<file path="src/rtl/fractcam_pkg.sv">
// Shared fractal-TCAM types: index-width helper and the priority-encoder result record.
package fractcam_pkg;

    localparam int RES_IDX_W = 32;

    typedef struct packed {
        logic [RES_IDX_W-1:0] idx;
        logic                 hit;
        logic                 multi;
    } prio_res_t;

    // Width of an index into n items; never below one bit so ports stay legal.
    function automatic int idx_w(input int n);
        return (n <= 2) ? 1 : $clog2(n);
    endfunction

endpackage

</file>
<file path="src/rtl/match_prio_enc_if.sv">
// Match-line input channel and encoded-result output channel of match_prio_enc.
interface match_prio_enc_if #(parameter int DEPTH = 64);
    import fractcam_pkg::*;

    localparam int IDX_W = idx_w(DEPTH);

    logic [DEPTH-1:0] match_in;
    logic             match_valid;
    logic             match_ready;
    logic [IDX_W-1:0] out_idx;
    logic             out_hit;
    logic             out_multi;
    logic             out_valid;
    logic             out_ready;

    modport master (
        output match_in, match_valid, out_ready,
        input  match_ready, out_idx, out_hit, out_multi, out_valid
    );

    modport slave (
        input  match_in, match_valid, out_ready,
        output match_ready, out_idx, out_hit, out_multi, out_valid
    );

endinterface

</file>
<file path="src/rtl/match_prio_enc_grp.sv">
// Combinational first-stage encoder for one group of match lines: any hit, 2+ hits, lowest offset.
module prio_enc_grp
    import fractcam_pkg::*;
#(
    parameter  int GROUP = 8,
    localparam int OFF_W = idx_w(GROUP)
) (
    input  logic [GROUP-1:0] i_bits,
    output logic             o_hit,
    output logic             o_multi,
    output logic [OFF_W-1:0] o_off
);

    // Scan from the top so the lowest set bit is the last one written.
    always_comb begin
        o_off = '0;
        for (int i = GROUP - 1; i >= 0; i--) begin
            if (i_bits[i]) o_off = OFF_W'(i);
        end
    end

    assign o_hit   = |i_bits;
    assign o_multi = (i_bits & (i_bits - GROUP'(1))) != '0;

endmodule

</file>
<file path="src/rtl/match_prio_enc.sv">
// Two-stage TCAM match-line priority encoder (entry 0 wins) with valid/ready on both sides.
// Optional saturating hit/miss result counters are built when PRIO_ENC_STATS_EN is defined.
module match_prio_enc
    import fractcam_pkg::*;
#(
    parameter int DEPTH = 64,
    parameter int GROUP = 8
) (
    input  logic             clk,
    input  logic             rst,
    match_prio_enc_if.slave  bus
`ifdef PRIO_ENC_STATS_EN
    ,
    output logic [31:0]      hit_cnt,
    output logic [31:0]      miss_cnt
`endif
);

    localparam int IDX_W = idx_w(DEPTH);
    localparam int NGRP  = DEPTH / GROUP;
    localparam int OFF_W = idx_w(GROUP);
    localparam int GRP_W = idx_w(NGRP);

    logic [NGRP-1:0]  w_grp_hit;
    logic [NGRP-1:0]  w_grp_multi;
    logic [OFF_W-1:0] w_grp_off [NGRP];

    logic [NGRP-1:0]  r_grp_hit_p1;
    logic [NGRP-1:0]  r_grp_multi_p1;
    logic [OFF_W-1:0] r_grp_off_p1 [NGRP];
    logic             r_vld_p1;

    prio_res_t        w_res;
    logic [GRP_W-1:0] w_sel;
    prio_res_t        r_res_p2;
    logic             r_vld_p2;

    logic             w_rdy_p1;
    logic             w_rdy_p2;
    logic             w_unused_idx;

    assign w_rdy_p2 = !r_vld_p2 || bus.out_ready;
    assign w_rdy_p1 = !r_vld_p1 || w_rdy_p2;

    for (genvar g = 0; g < NGRP; g++) begin : g_grp
        prio_enc_grp #(.GROUP(GROUP)) u_grp (
            .i_bits  (bus.match_in[g*GROUP +: GROUP]),
            .o_hit   (w_grp_hit[g]),
            .o_multi (w_grp_multi[g]),
            .o_off   (w_grp_off[g])
        );
    end

    // ---- stage 1: per-group summaries ----
    always_ff @(posedge clk or posedge rst) begin
        if (rst) begin
            r_vld_p1 <= 1'b0;
        end else if (w_rdy_p1) begin
            r_vld_p1 <= bus.match_valid;
        end
    end

    always_ff @(posedge clk) begin
        if (w_rdy_p1 && bus.match_valid) begin
            r_grp_hit_p1   <= w_grp_hit;
            r_grp_multi_p1 <= w_grp_multi;
            r_grp_off_p1   <= w_grp_off;
        end
    end

    // ---- stage 2: pick the lowest hitting group ----
    always_comb begin
        w_sel = '0;
        w_res = '0;
        for (int g = NGRP - 1; g >= 0; g--) begin
            if (r_grp_hit_p1[g]) w_sel = GRP_W'(g);
        end
        w_res.idx   = RES_IDX_W'(w_sel) * RES_IDX_W'(GROUP) + RES_IDX_W'(r_grp_off_p1[w_sel]);
        w_res.hit   = |r_grp_hit_p1;
        w_res.multi = ((r_grp_hit_p1 & (r_grp_hit_p1 - NGRP'(1))) != '0) || r_grp_multi_p1[w_sel];
    end

    always_ff @(posedge clk or posedge rst) begin
        if (rst) begin
            r_vld_p2 <= 1'b0;
            r_res_p2 <= '0;
        end else if (w_rdy_p2) begin
            r_vld_p2 <= r_vld_p1;
            if (r_vld_p1) r_res_p2 <= w_res;
        end
    end

    assign bus.match_ready = w_rdy_p1;
    assign bus.out_valid   = r_vld_p2;
    assign bus.out_idx     = r_res_p2.idx[IDX_W-1:0];
    assign bus.out_hit     = r_res_p2.hit;
    assign bus.out_multi   = r_res_p2.multi;
    assign w_unused_idx    = ^r_res_p2.idx[RES_IDX_W-1:IDX_W];

`ifdef PRIO_ENC_STATS_EN
    logic [31:0] r_hit_cnt;
    logic [31:0] r_miss_cnt;
    logic        w_out_xfer;

    assign w_out_xfer = r_vld_p2 && bus.out_ready;

    always_ff @(posedge clk or posedge rst) begin
        if (rst) begin
            r_hit_cnt  <= '0;
            r_miss_cnt <= '0;
        end else if (w_out_xfer) begin
            if (r_res_p2.hit) begin
                if (r_hit_cnt != '1) r_hit_cnt <= r_hit_cnt + 32'd1;
            end else begin
                if (r_miss_cnt != '1) r_miss_cnt <= r_miss_cnt + 32'd1;
            end
        end
    end

    assign hit_cnt  = r_hit_cnt;
    assign miss_cnt = r_miss_cnt;
`endif

endmodule

</file>
<file path="src/flat_wrapper.sv">
// flat-port wrapper written by rule: the top's interface ports become plain ports
module match_prio_enc_flat import fractcam_pkg::*;
#(
    parameter int DEPTH = 64,
    parameter int GROUP = 8
)
  (clk, rst, bus_match_in, bus_match_valid, bus_out_ready, bus_match_ready, bus_out_idx, bus_out_hit, bus_out_multi, bus_out_valid);
  match_prio_enc_if #(.DEPTH(DEPTH)) bus_i ();
  input  logic clk;
  input  logic rst;
  input wire logic [$bits(bus_i.match_in)-1:0] bus_match_in;
  input wire logic [$bits(bus_i.match_valid)-1:0] bus_match_valid;
  input wire logic [$bits(bus_i.out_ready)-1:0] bus_out_ready;
  output wire logic [$bits(bus_i.match_ready)-1:0] bus_match_ready;
  output wire logic [$bits(bus_i.out_idx)-1:0] bus_out_idx;
  output wire logic [$bits(bus_i.out_hit)-1:0] bus_out_hit;
  output wire logic [$bits(bus_i.out_multi)-1:0] bus_out_multi;
  output wire logic [$bits(bus_i.out_valid)-1:0] bus_out_valid;
  assign bus_i.match_in = bus_match_in;
  assign bus_i.match_valid = bus_match_valid;
  assign bus_i.out_ready = bus_out_ready;
  assign bus_match_ready = bus_i.match_ready;
  assign bus_out_idx = bus_i.out_idx;
  assign bus_out_hit = bus_i.out_hit;
  assign bus_out_multi = bus_i.out_multi;
  assign bus_out_valid = bus_i.out_valid;
  match_prio_enc #(.DEPTH(DEPTH), .GROUP(GROUP)) u_core (.clk(clk), .rst(rst), .bus(bus_i));
endmodule
</file>
<file path="config.mk">
export PLATFORM = ihp-sg13g2
export DESIGN_NAME = match_prio_enc_flat
export DESIGN_NICKNAME = d
export VERILOG_FILES = /design/src/rtl/fractcam_pkg.sv /design/src/rtl/match_prio_enc_if.sv /design/src/rtl/match_prio_enc_grp.sv /design/src/rtl/match_prio_enc.sv /design/src/flat_wrapper.sv
export SDC_FILE = /design/constraint.sdc
export NUM_CORES = 1
export LEC_CHECK = 0
export BUFFER_PORTS_ARGS = -buffer_cell sg13g2_buf_4
export CELL_PAD_IN_SITES_DETAIL_PLACEMENT = 1
export CELL_PAD_IN_SITES_GLOBAL_PLACEMENT = 1
export CORE_MARGIN = 17
export CORE_UTILIZATION = 40
export CTS_BUF_LIST = sg13g2_buf_4 sg13g2_buf_8
export DETAILED_ROUTE_END_ITERATION = 6
export GPL_ROUTABILITY_DRIVEN = 0
export PLACE_DENSITY = 0.85
export SYNTH_ARGS = -nofsm -noshare
export SYNTH_HDL_FRONTEND = slang
export SYNTH_SLANG_ARGS = --single-unit
</file>
<file path="constraint.sdc">
create_clock -name clk -period 1.7 [get_ports clk]
set_input_delay 0.085 -clock clk [delete_from_list [all_inputs] [get_ports clk]]
set_output_delay 0.085 -clock clk [all_outputs]
set_load 0.01 [all_outputs]
</file>
# After elaboration in Yosys (flattened, before gate mapping)
# Cells that the tools add are included.
# totals
ff_bits	50
out_inout_bits	10
wordCells	163
# op_classes
add_sub_neg	10
order_cmp	2
mux	69
bitwise_logic	10
reduce_logical	41
# ops
operator	count
$mux 3	42
$and 8x8->8	9
$reduce_bool 8->1	9
$reduce_or 8->1	9
$sub 8x1->8 const B	9
$mux 2	16
$reduce_or 4->1	8
$reduce_or 2->1	8
$bmux 3 s3	1
$mux 1	9
$add 6x3->6	1
$ge 4x4->1 const B	1
$lt 3x4->1 const B	1
$not 3->4	1
$bmux 1 s3	1
$logic_or 1x1->1	3
$logic_not 1->1	2
$reduce_and 2->1	1
$logic_and 1x1->1	1

# Longest topological paths before layout
# Gate-level depths: netlist of run 1.
# logic_depth
ltp_word	13
mapped_depth	9
depth_no_buf	6

# Hierarchy
# From an unflattened synthesis of run 1, not the netlist that was laid out.
# hier_totals
hier_cells	383
area_unflattened_um2	6186.9
# modules_own_cells
mod	n_inst	cells_per_inst	area_per_inst_um2	seq_area_each_um2
match_prio_enc	1	183	4198.3	2449.4
prio_enc_grp	8	25	248.6	0.0

# Worst setup path before layout of run 1
# No wires, ideal clock.
# synth_timing
path_kind	register to register
from	register u_core.r_grp_hit_p1[1]
to	register u_core.r_res_p2, in the netlist u_core.bus.out_idx[1]
arrival_ns	1.050
t_required_ns	1.580
setup_slack_ns	0.530
path_stages_with_launch	10
n_path_buf	3
synth_period_minus_slack_ns	1.170
cell_sequence	dfrbpq_1 > buf_16 > nor2_2 > nand3_1 > buf_4 > nor2_2 > buf_8 > mux4_1 > a22oi_1 > nand2_1
# synth_via
elab_chain_cells	7
# synth_lines
element	line_no	source
start, declared	match_prio_enc.sv:28	logic [NGRP-1:0] r_grp_hit_p1;
start signal, assigned	match_prio_enc.sv:65	r_grp_hit_p1 <= w_grp_hit;
$mux 3 (2 in a row)	match_prio_enc.sv:76	if (r_grp_hit_p1[g]) w_sel = GRP_W'(g);
$not 3->4 (implied by the code)	match_prio_enc.sv:78	w_res.idx = RES_IDX_W'(w_sel) * RES_IDX_W'(GROUP) + RES_IDX_W'(r_grp_off_p1[w_sel]);
$bmux 3 s3	match_prio_enc.sv:78	
$mux 3 (implied by the code) (2 in a row)	match_prio_enc.sv:78	
$add 6x3->6	match_prio_enc.sv:78	
end signal, assigned	match_prio_enc.sv:89	if (r_vld_p1) r_res_p2 <= w_res;
end, declared	match_prio_enc.sv:35	prio_res_t r_res_p2;
# Every way passes these cells. The select of a mux whose other input is x is not followed.
# A chain may end at the register's enable or synchronous reset.

# Worst setup path after layout of run 1
# layout_timing
from	register u_core.r_grp_hit_p1[1]
to	register u_core.r_res_p2, in the netlist u_core.bus.out_idx[0]
# Same word-level chain as after synthesis.

==> results of run 1 <==
==> cell families after synthesis <==
family	Yosys count	synth area share
and+or+nand+nor	195	0.2848
AOI/OAI and AO/OA	121	0.1975
buffers and inverters	57	0.07269
DFF	50	0.4005
muxes	10	0.04332
other	1	0.001187
==> cells in the final DEF, fill, tap and decap left out, types with 4 or more instances in the layout <==
master	count
nor2b_1	14
nor3_1	21
nor4_1	26
buf_1	13
mux4_1	4
o21ai_1	45
nand4_1	4
or2_2	4
nand3_1	5
a22oi_1	20
mux2_1	4
tiehi	40
a21oi_1	37
or3_1	8
nand2b_1	25
a21o_1	16
dfrbpq_1	50
inv_1	45
nor2_1	41
nand2_1	36
buf_4	87
==> sequential cells by signal (all words and copies together), names as in the netlist <==
| name | flops |
|---|---|
| u_core.r_grp_off_p1 | 24 |
| u_core.r_grp_hit_p1 | 8 |
| u_core.r_grp_multi_p1 | 8 |
| u_core.bus.out_idx | 6 |
| u_core.bus.out_hit | 1 |
| u_core.bus.out_multi | 1 |
| u_core.bus.out_valid | 1 |
| u_core.r_vld_p1 | 1 |
==> power breakdown <==
group / internal [mW] / switching, mW
clock: 0.206 / 0.263
combinational: 0.259 / 0.245
sequential: 1.73 / 0.0735
total: 2.19 / 0.582
==> critical path, delay by kind of cell (launching register included) <==
| kind | cells | cell delay, ns |
|---|---|---|
| DFF | 1 | 0.25 |
| muxes | 1 | 0.31 |
| and+or+nand+nor | 5 | 0.84 |
==> path summary, 6_finish.rpt <==
| kind | from | endpoint | slack (ns) | cells after the start |
|---|---|---|---|---|
| min in group asynchronous | rst | u_core.bus.out_valid$_DFFE_PP0P_ | 0.09 | 2 |
| max in group asynchronous | rst | u_core.bus.out_idx[1]$_DFFE_PP0P_ | 1.32 | 3 |
| hold / removal | bus_match_in[16] | u_core.r_grp_off_p1[16]$_SDFFCE_PP0P_ | 0.08 | 3 |
| setup reg to reg | u_core.r_grp_hit_p1[1]$_DFFE_PP_ | u_core.bus.out_idx[0]$_DFFE_PP0P_ | 0.18 | 6 |
| hold reg to reg | u_core.bus.out_hit$_DFFE_PP0P_ | u_core.bus.out_hit$_DFFE_PP0P_ | 0.30 | 2 |
| setup / recovery | u_core.r_grp_hit_p1[1]$_DFFE_PP_ | u_core.bus.out_idx[0]$_DFFE_PP0P_ | 0.18 | 6 |
==> layer usage <==
metal   share of wire  wire length (um)  track usage  vias up
Metal1              -                 -            -     1798
Metal2           0.54              7567       0.2010     1507
Metal3           0.41              5736       0.1127       92
Metal4          0.048               672     0.005334        0
Metal5              0                 0            0        -
==> area by class of cell <==
class                      count  share of cell area
clock inverter                 6            0.004270
inverter                      39             0.02776
sequential                    50              0.3203
multi-input combinational    326              0.4204
tie                           40             0.03796
clock buffer                   9             0.01708
timing repair buffer          97              0.1722
==> per-stage QoR <==
step | worst slack, ns | hold slack (ns) | area, um2 | cells
4_1_cts | 0.2050 | 0.003409 | 7631 | 566
3_5_place_dp | 0.2139 | 0.2562 | 7468 | 551
5_1_grt | 0.08551 | 0.06587 | 7648 | 567
2_1_floorplan | 0.5298 | 0.1818 | 6399 | 473
6_report | 0.1784 | 0.07963 | 7648 | 567
3_3_place_gp | 0.3065 | 0.2526 | 7468 | 551
==> flow_summary.toml, run 1 <==
[clock_network]
clock_path_buffers = 2
clock_latency_ns = 0.23
cts-resized-gates = 0
post_cts.repair.setup_buffers = 0
cts_tree = "done"
clk_pin_slew_ns = 0.05
root_buffer = "buf_4"
clkSinkCount = 50
htree_levels = 3
postCtsHoldBufs = 0
cts_made_buffers = 9

[synth]
postSynthAreaPerCell_um2 = 14.09
synth_area_leader_cell = "dfrbpq_1"
ys_seq_elements = 50
syn_inst = 434
synth_seq_area_share = 0.4005
ys_types = 33
synth_area_um2 = 6116
yosys.area.top_type_share = 0.4005
ys.flop_type = "dfrbpq_1"
synth_warnings = 1
netlist_top_cells_count = "dfrbpq_1 (50), o21ai_1 (45), nor2_1 (41)"
synth_most_common_cell = "dfrbpq_1"
synth_area_leaders = "dfrbpq_1 (40%), o21ai_1 (6.7%), a21oi_1 (5.5%), nor2_1 (4.9%), nor4_1 (4.6%)"

[floorplan]
initial_core_util = 0.4099
die_width_um = 157.7
taps = 0
rows = 32
dieArea_um2 = 24860
fp.dieH_um = 157.7
io_pins = 78
coreArea_um2 = 14920

[worst_setup_path]
crit_fanout = 8
slowest_stage = "mux4_1"
start_kind = "register"
crit_required_ns = 1.81
worstSetupPathType = "reg2reg"
path_cells = "nor2_2, nand3_1, nor2_2, mux4_1, nand2_1, nand3_1"
endpoint_kind = "register"
crit_arrival_ns = 1.63
critPathMaxStageDelay_ns = 0.31

[grt]
track_usage = 0.07712
grt_first_pass_wirelength_um = 22440
grt_max_degree = 9
grt_pass1_vias = 3621
antenna_found_initial = 0
overflow = 0

[routing]
drt_iter0_markers = 173
drt_first_pass_iters = 4
totalWireLength_um = 13980
num_vias = 3397
ant_nets = 0
wl_per_cell_um = 24.65
drc = 0
vias_per_cell = 5.991

[finish]
multi_input_area_um2 = 3215
final_nets = 631
drive_gt1_frac = 0.1781
fill_cells = 1087
area_growth_pct = 25.04
ff_latch_area_um2 = 2449
diodes = 0
post-route-util = 0.5125

[timing]
finalSetupTns_ns = 0
finalHoldViolations = 0
slew_viol_final = 0
timing.final.crit_share = 0.8951
fmax_mhz = 657.2
finalCriticalPeriod_ns = 1.522
relSlewSlack = 0.8390
drv_fanout = 0
clock_skew_ns = 0.004407
worst_pin_slew_ns = 0.4037
rsz0062_at_grt = "no"
setup_viol_count_final = 0

[pwr]
vdd_drop_max_mv = 5.981
powerDensity_nw_per_um2 = 363.0
leakage_nw = 437.7
power.total_mw = 2.776

[min_path]
hp-class = "in2reg"

[place]
portBuffers = 77
hpwl_um = 11950

[run]
cap_violations = 0

[run_status]
status = "complete, no violations"
Note: power is estimated with default switching activity, not from simulation.
==> run 2: changes to the inputs <==
--- a/config.mk
+++ b/config.mk
@@ -9,11 +9,12 @@
 export CELL_PAD_IN_SITES_DETAIL_PLACEMENT = 1
 export CELL_PAD_IN_SITES_GLOBAL_PLACEMENT = 1
 export CORE_MARGIN = 17
-export CORE_UTILIZATION = 40
+export CORE_UTILIZATION = 44
 export CTS_BUF_LIST = sg13g2_buf_4 sg13g2_buf_8
 export DETAILED_ROUTE_END_ITERATION = 6
 export GPL_ROUTABILITY_DRIVEN = 0
-export PLACE_DENSITY = 0.85
+export PLACE_DENSITY = 0.92
+export SKIP_CTS_REPAIR_TIMING = 1
 export SYNTH_ARGS = -nofsm -noshare
 export SYNTH_HDL_FRONTEND = slang
 export SYNTH_SLANG_ARGS = --single-unit
==> flow_summary.toml, run 2 (synthesized netlist as in run 1, its figures left out) <==
[timing]
clock_skew_ns = 0.003498
setup_viol_count_final = 0
relSlewSlack = 0.8317
slew_viol_final = 0
finalCriticalPeriod_ns = 1.530
fmax_mhz = 653.6
worst_pin_slew_ns = 0.4221
whs_ns = 0.06690
final.setup.worst_slack_ns = 0.1699
finalHoldViolations = 0
drv_fanout = 0
timing.final.crit_share = 0.9000
finalSetupTns_ns = 0
rsz0062_at_grt = "no"

[finish]
diodes = 0
instances_no_fill = 567
final_common_cell = "buf_4"
top_register = "u_core.r_grp_off_p1"
largest_reg_flops = 24
final_area_um2 = 7604
drive_gt1_frac = 0.1693
final_nets = 631
post-route-util = 0.5702
area_growth_pct = 24.33
reg_top3 = "u_core.r_grp_off_p1 (24), u_core.r_grp_hit_p1 (8), u_core.r_grp_multi_p1 (8)"
mostFrequentLayoutCells = "buf_4 (86), dfrbpq_1 (50), inv_1 (45), o21ai_1 (45), nor2_1 (41)"

[worst_setup_path]
crit_required_ns = 1.82
crit_top_cell = "nor2_2"
reg2reg_depth = 6
slowest_stage = "nor2_2"
start_kind = "register"
worstSetupPathType = "reg2reg"
path_cells = "nor2_2, nand3_1, nor2_2, mux4_1, a22oi_1, nand2_1"
crit_fanout = 8
crit_arrival_ns = 1.65
critPathMaxStageDelay_ns = 0.31
endpoint_kind = "register"

[min_path]
hold_depth = 3
hp-class = "in2reg"

[clock_network]
cts_tree = "done"
clock_latency_ns = 0.23
clock_path_buffers = 2
clk_pin_slew_ns = 0.05
htree_levels = 3
clkSinkCount = 50
root_buffer = "buf_4"
cts_made_buffers = 9

[floorplan]
fp.dieH_um = 151.9
rows = 30
dieArea_um2 = 23070
coreArea_um2 = 13340
initial_core_util = 0.4586
io_pins = 78
die_width_um = 151.9
taps = 0

[place]
preCtsSetupSlack_ns = 0.2050
portBuffers = 77
hpwl_um = 11850
placed_area_um2 = 7425
dpl.cell_count = 551

[routing]
drt_first_pass_iters = 4
drt_iter0_markers = 174
num_vias = 3398
ant_nets = 0
totalWireLength_um = 13840
drc = 0
vias_per_cell = 5.993
wl_per_cell_um = 24.41

[grt]
track_usage = 0.08186
grt_max_degree = 9
grt_first_pass_wirelength_um = 22320
overflow = 0
grt_pass1_vias = 3550
antenna_found_initial = 0

[pwr]
power.total_mw = 2.761
vdd_drop_max_mv = 5.796
powerDensity_nw_per_um2 = 363.1
leakage_nw = 334.5

[run]
cap_violations = 0

[run_status]
status = "complete, no violations"
run 2: cell count changes in the layout (fill, tap and decap cells not counted):
cell	previous run	this run
buf_1	13	18
buf_2	3	1
buf_8	2	0
buf_4	87	86
run 2: worst max-delay path: cells and delay by family (launching register included):
kind | cells | cell delay [ns]
AOI/OAI and AO/OA | 1 | 0.08
DFF | 1 | 0.25
and+or+nand+nor | 4 | 0.78
muxes | 1 | 0.30
run 2: layout make-up:
class / instances / area [um2]
Clock inverter: 6 / 32.66
Clock buffer: 9 / 130.6
Multi-Input combinational cell: 326 / 3215
Sequential cell: 50 / 2449
Tie cell: 40 / 290.3
Inverter: 39 / 212.3
Timing Repair Buffer: 97 / 1274
Fill cell: 956 / 5732
run 2: path summary, 6_finish.rpt:
check,from,end,slack [ns]
max in group asynchronous,rst,u_core.bus.out_idx[1]$_DFFE_PP0P_,1.32
worst min-delay path,bus_match_in[32],u_core.r_grp_off_p1[10]$_SDFFCE_PP0P_,0.07
worst max-delay path,u_core.r_grp_hit_p1[0]$_DFFE_PP_,u_core.bus.out_idx[1]$_DFFE_PP0P_,0.17
worst max register to register,u_core.r_grp_hit_p1[0]$_DFFE_PP_,u_core.bus.out_idx[1]$_DFFE_PP0P_,0.17
min in group asynchronous,rst,u_core.bus.out_hit$_DFFE_PP0P_,0.11
worst min register to register,u_core.r_grp_off_p1[2]$_SDFFCE_PP0P_,u_core.r_grp_off_p1[2]$_SDFFCE_PP0P_,0.30
run 2: report_power, final:
part | switching, mW | internal (mW)
logic | 0.244 | 0.252
registers | 0.0741 | 1.73
clock network | 0.256 | 0.206
total | 0.575 | 2.19
run 2: routing by layer:
metal	global-route usage	wire (um)	up-vias
Metal1	-	-	1790
Metal2	0.2212	7888	1539
Metal3	0.1175	5492	69
Metal4	0.001970	460	0
Metal5	0	0	-
==> run 3: changes to the inputs <==
--- a/config.mk
+++ b/config.mk
@@ -5,15 +5,15 @@
 export SDC_FILE = /design/constraint.sdc
 export NUM_CORES = 1
 export LEC_CHECK = 0
-export BUFFER_PORTS_ARGS = -buffer_cell sg13g2_buf_4
 export CELL_PAD_IN_SITES_DETAIL_PLACEMENT = 1
 export CELL_PAD_IN_SITES_GLOBAL_PLACEMENT = 1
 export CORE_MARGIN = 17
-export CORE_UTILIZATION = 44
+export CORE_UTILIZATION = 47
 export CTS_BUF_LIST = sg13g2_buf_4 sg13g2_buf_8
 export DETAILED_ROUTE_END_ITERATION = 6
+export DONT_BUFFER_PORTS = 1
 export GPL_ROUTABILITY_DRIVEN = 0
-export PLACE_DENSITY = 0.92
+export PLACE_DENSITY = 0.87
 export SKIP_CTS_REPAIR_TIMING = 1
 export SYNTH_ARGS = -nofsm -noshare
 export SYNTH_HDL_FRONTEND = slang
==> flow_summary.toml, run 3 (synthesized netlist as in run 1, its figures left out) <==
[run_status]
status = "complete, but fails checks"
violations = "negative hold slack"

[clock_network]
cts_made_buffers = 9
clock_latency_ns = 0.24
htree_levels = 3
clkSinkCount = 50
root_buffer = "buf_4"
clk_pin_slew_ns = 0.05
cts_tree = "done"
clock_path_buffers = 2

[timing]
finalHoldViolations = 2
relSlewSlack = 0.8186
setup_viol_count_final = 0
slew_viol_final = 0
final.setup.worst_slack_ns = 0.1313
finalCriticalPeriod_ns = 1.569
timing.final.crit_share = 0.9227
drv_fanout = 0
worst_pin_slew_ns = 0.4549
fmax_mhz = 637.5
whs_ns = -0.004919
finalSetupTns_ns = 0
clock_skew_ns = 0.004635

[finish]
diodes = 0
final_nets = 576
top_register = "u_core.r_grp_off_p1"
largest_reg_flops = 24
drive_gt1_frac = 0.03906
instances_no_fill = 512
area_growth_pct = 11.36
final_common_cell = "dfrbpq_1"
mostFrequentLayoutCells = "dfrbpq_1 (50), inv_1 (45), o21ai_1 (45), nor2_1 (41), tiehi (40)"
reg_top3 = "u_core.r_grp_off_p1 (24), u_core.r_grp_hit_p1 (8), u_core.r_grp_multi_p1 (8)"

[place]
preCtsSetupSlack_ns = 0.2113
dpl.cell_count = 478
portBuffers = 0
hpwl_um = 11020

[pwr]
intPower_mw = 2.108
switchingPower_uw = 536.0
power.total_mw = 2.644
combPwrFrac = 0.137
p_seq_frac = 0.684
clkPwrFrac = 0.179
leakage_nw = 325.7
powerDensity_nw_per_um2 = 388.2
sw_frac_of_total = 0.2027
vdd_drop_max_mv = 3.904

[min_path]
hp-class = "in2reg"

[worst_setup_path]
worstSetupPathType = "reg2reg"
crit_fanout = 8
endpoint_kind = "register"
crit_required_ns = 1.83
crit_arrival_ns = 1.70
start_kind = "register"

[grt]
grt_max_degree = 9
grt_first_pass_wirelength_um = 20790
track_usage = 0.08179
antenna_found_initial = 0
overflow = 0
grt_pass1_vias = 3289

[floorplan]
rows = 29
taps = 0
io_pins = 78
coreArea_um2 = 12470
fp.dieH_um = 148.1
die_width_um = 148.1
initial_core_util = 0.4905
dieArea_um2 = 21930

[routing]
num_vias = 3256
totalWireLength_um = 13400
drt_iter0_markers = 155
drt_first_pass_iters = 4
ant_nets = 0
wl_per_cell_um = 26.16
vias_per_cell = 6.359
drc = 0

[run]
cap_violations = 0
==> run 3: power groups by stage <==
stage,combinational [mW],sequential [mW],clock (mW)
after detailed placement,0.328,1.83,0
after CTS,0.329,1.81,0.483
after global routing,0.405,1.82,0.528
final,0.361,1.81,0.475
after global placement,0.308,1.83,0
after floorplan,0.291,1.79,0
==> run 3: worst paths after layout <==
check	slack [ns]	depth (start not counted)	to	start
max	0.13	6	u_core.r_grp_off_p1[4]$_SDFFCE_PP0P_	u_core.bus.out_valid$_DFFE_PP0P_
min	-0.005	3	u_core.r_grp_off_p1[12]$_SDFFCE_PP0P_	bus_match_in[24]
max reg2reg	0.13	6	u_core.r_grp_off_p1[4]$_SDFFCE_PP0P_	u_core.bus.out_valid$_DFFE_PP0P_
min reg2reg	0.29	2	u_core.r_grp_multi_p1[1]$_DFFE_PP_	u_core.r_grp_multi_p1[1]$_DFFE_PP_
max in group asynchronous	1.39	2	u_core.bus.out_idx[1]$_DFFE_PP0P_	rst
min in group asynchronous	0.07	1	u_core.bus.out_idx[3]$_DFFE_PP0P_	rst
==> run 3: critical path, cell delays in order (launching register included) <==
cell and delay (ns):
dfrbpq_1 0.23, nand3b_1 0.22, nand2_1 0.26, buf_1 0.20
nor4_1 0.07, dlygate4sd3_1 0.38, a21o_1 0.10
==> run 3: area by class of cell <==
cell class / count / area, um2
multi-input cells: 326 / 3215
fillers: 890 / 5659
repair buffers: 42 / 480.8
tie cells: 40 / 290.3
clock inverters: 6 / 32.66
clock buffers: 9 / 130.6
flip-flops and latches: 50 / 2449
inverters: 39 / 212.3
==> run 3: per-layer routing <==
metal	vias to the layer above	routed length, um	part of all wire	global-route usage
Metal5	-	0	0	0
Metal4	0	266	0.020	0
Metal3	52	5209	0.39	0.1134
Metal2	1517	7921	0.59	0.2271
Metal1	1687	-	-	-
==> run 3: per-stage QoR <==
step	area [um2]	utilization
3_5_place_dp	6338	0.5082
4_1_cts	6501	0.5213
6_report	6811	0.5462
3_3_place_gp	6330	0.5076
5_1_grt	6811	0.5462
2_1_floorplan	6399	-
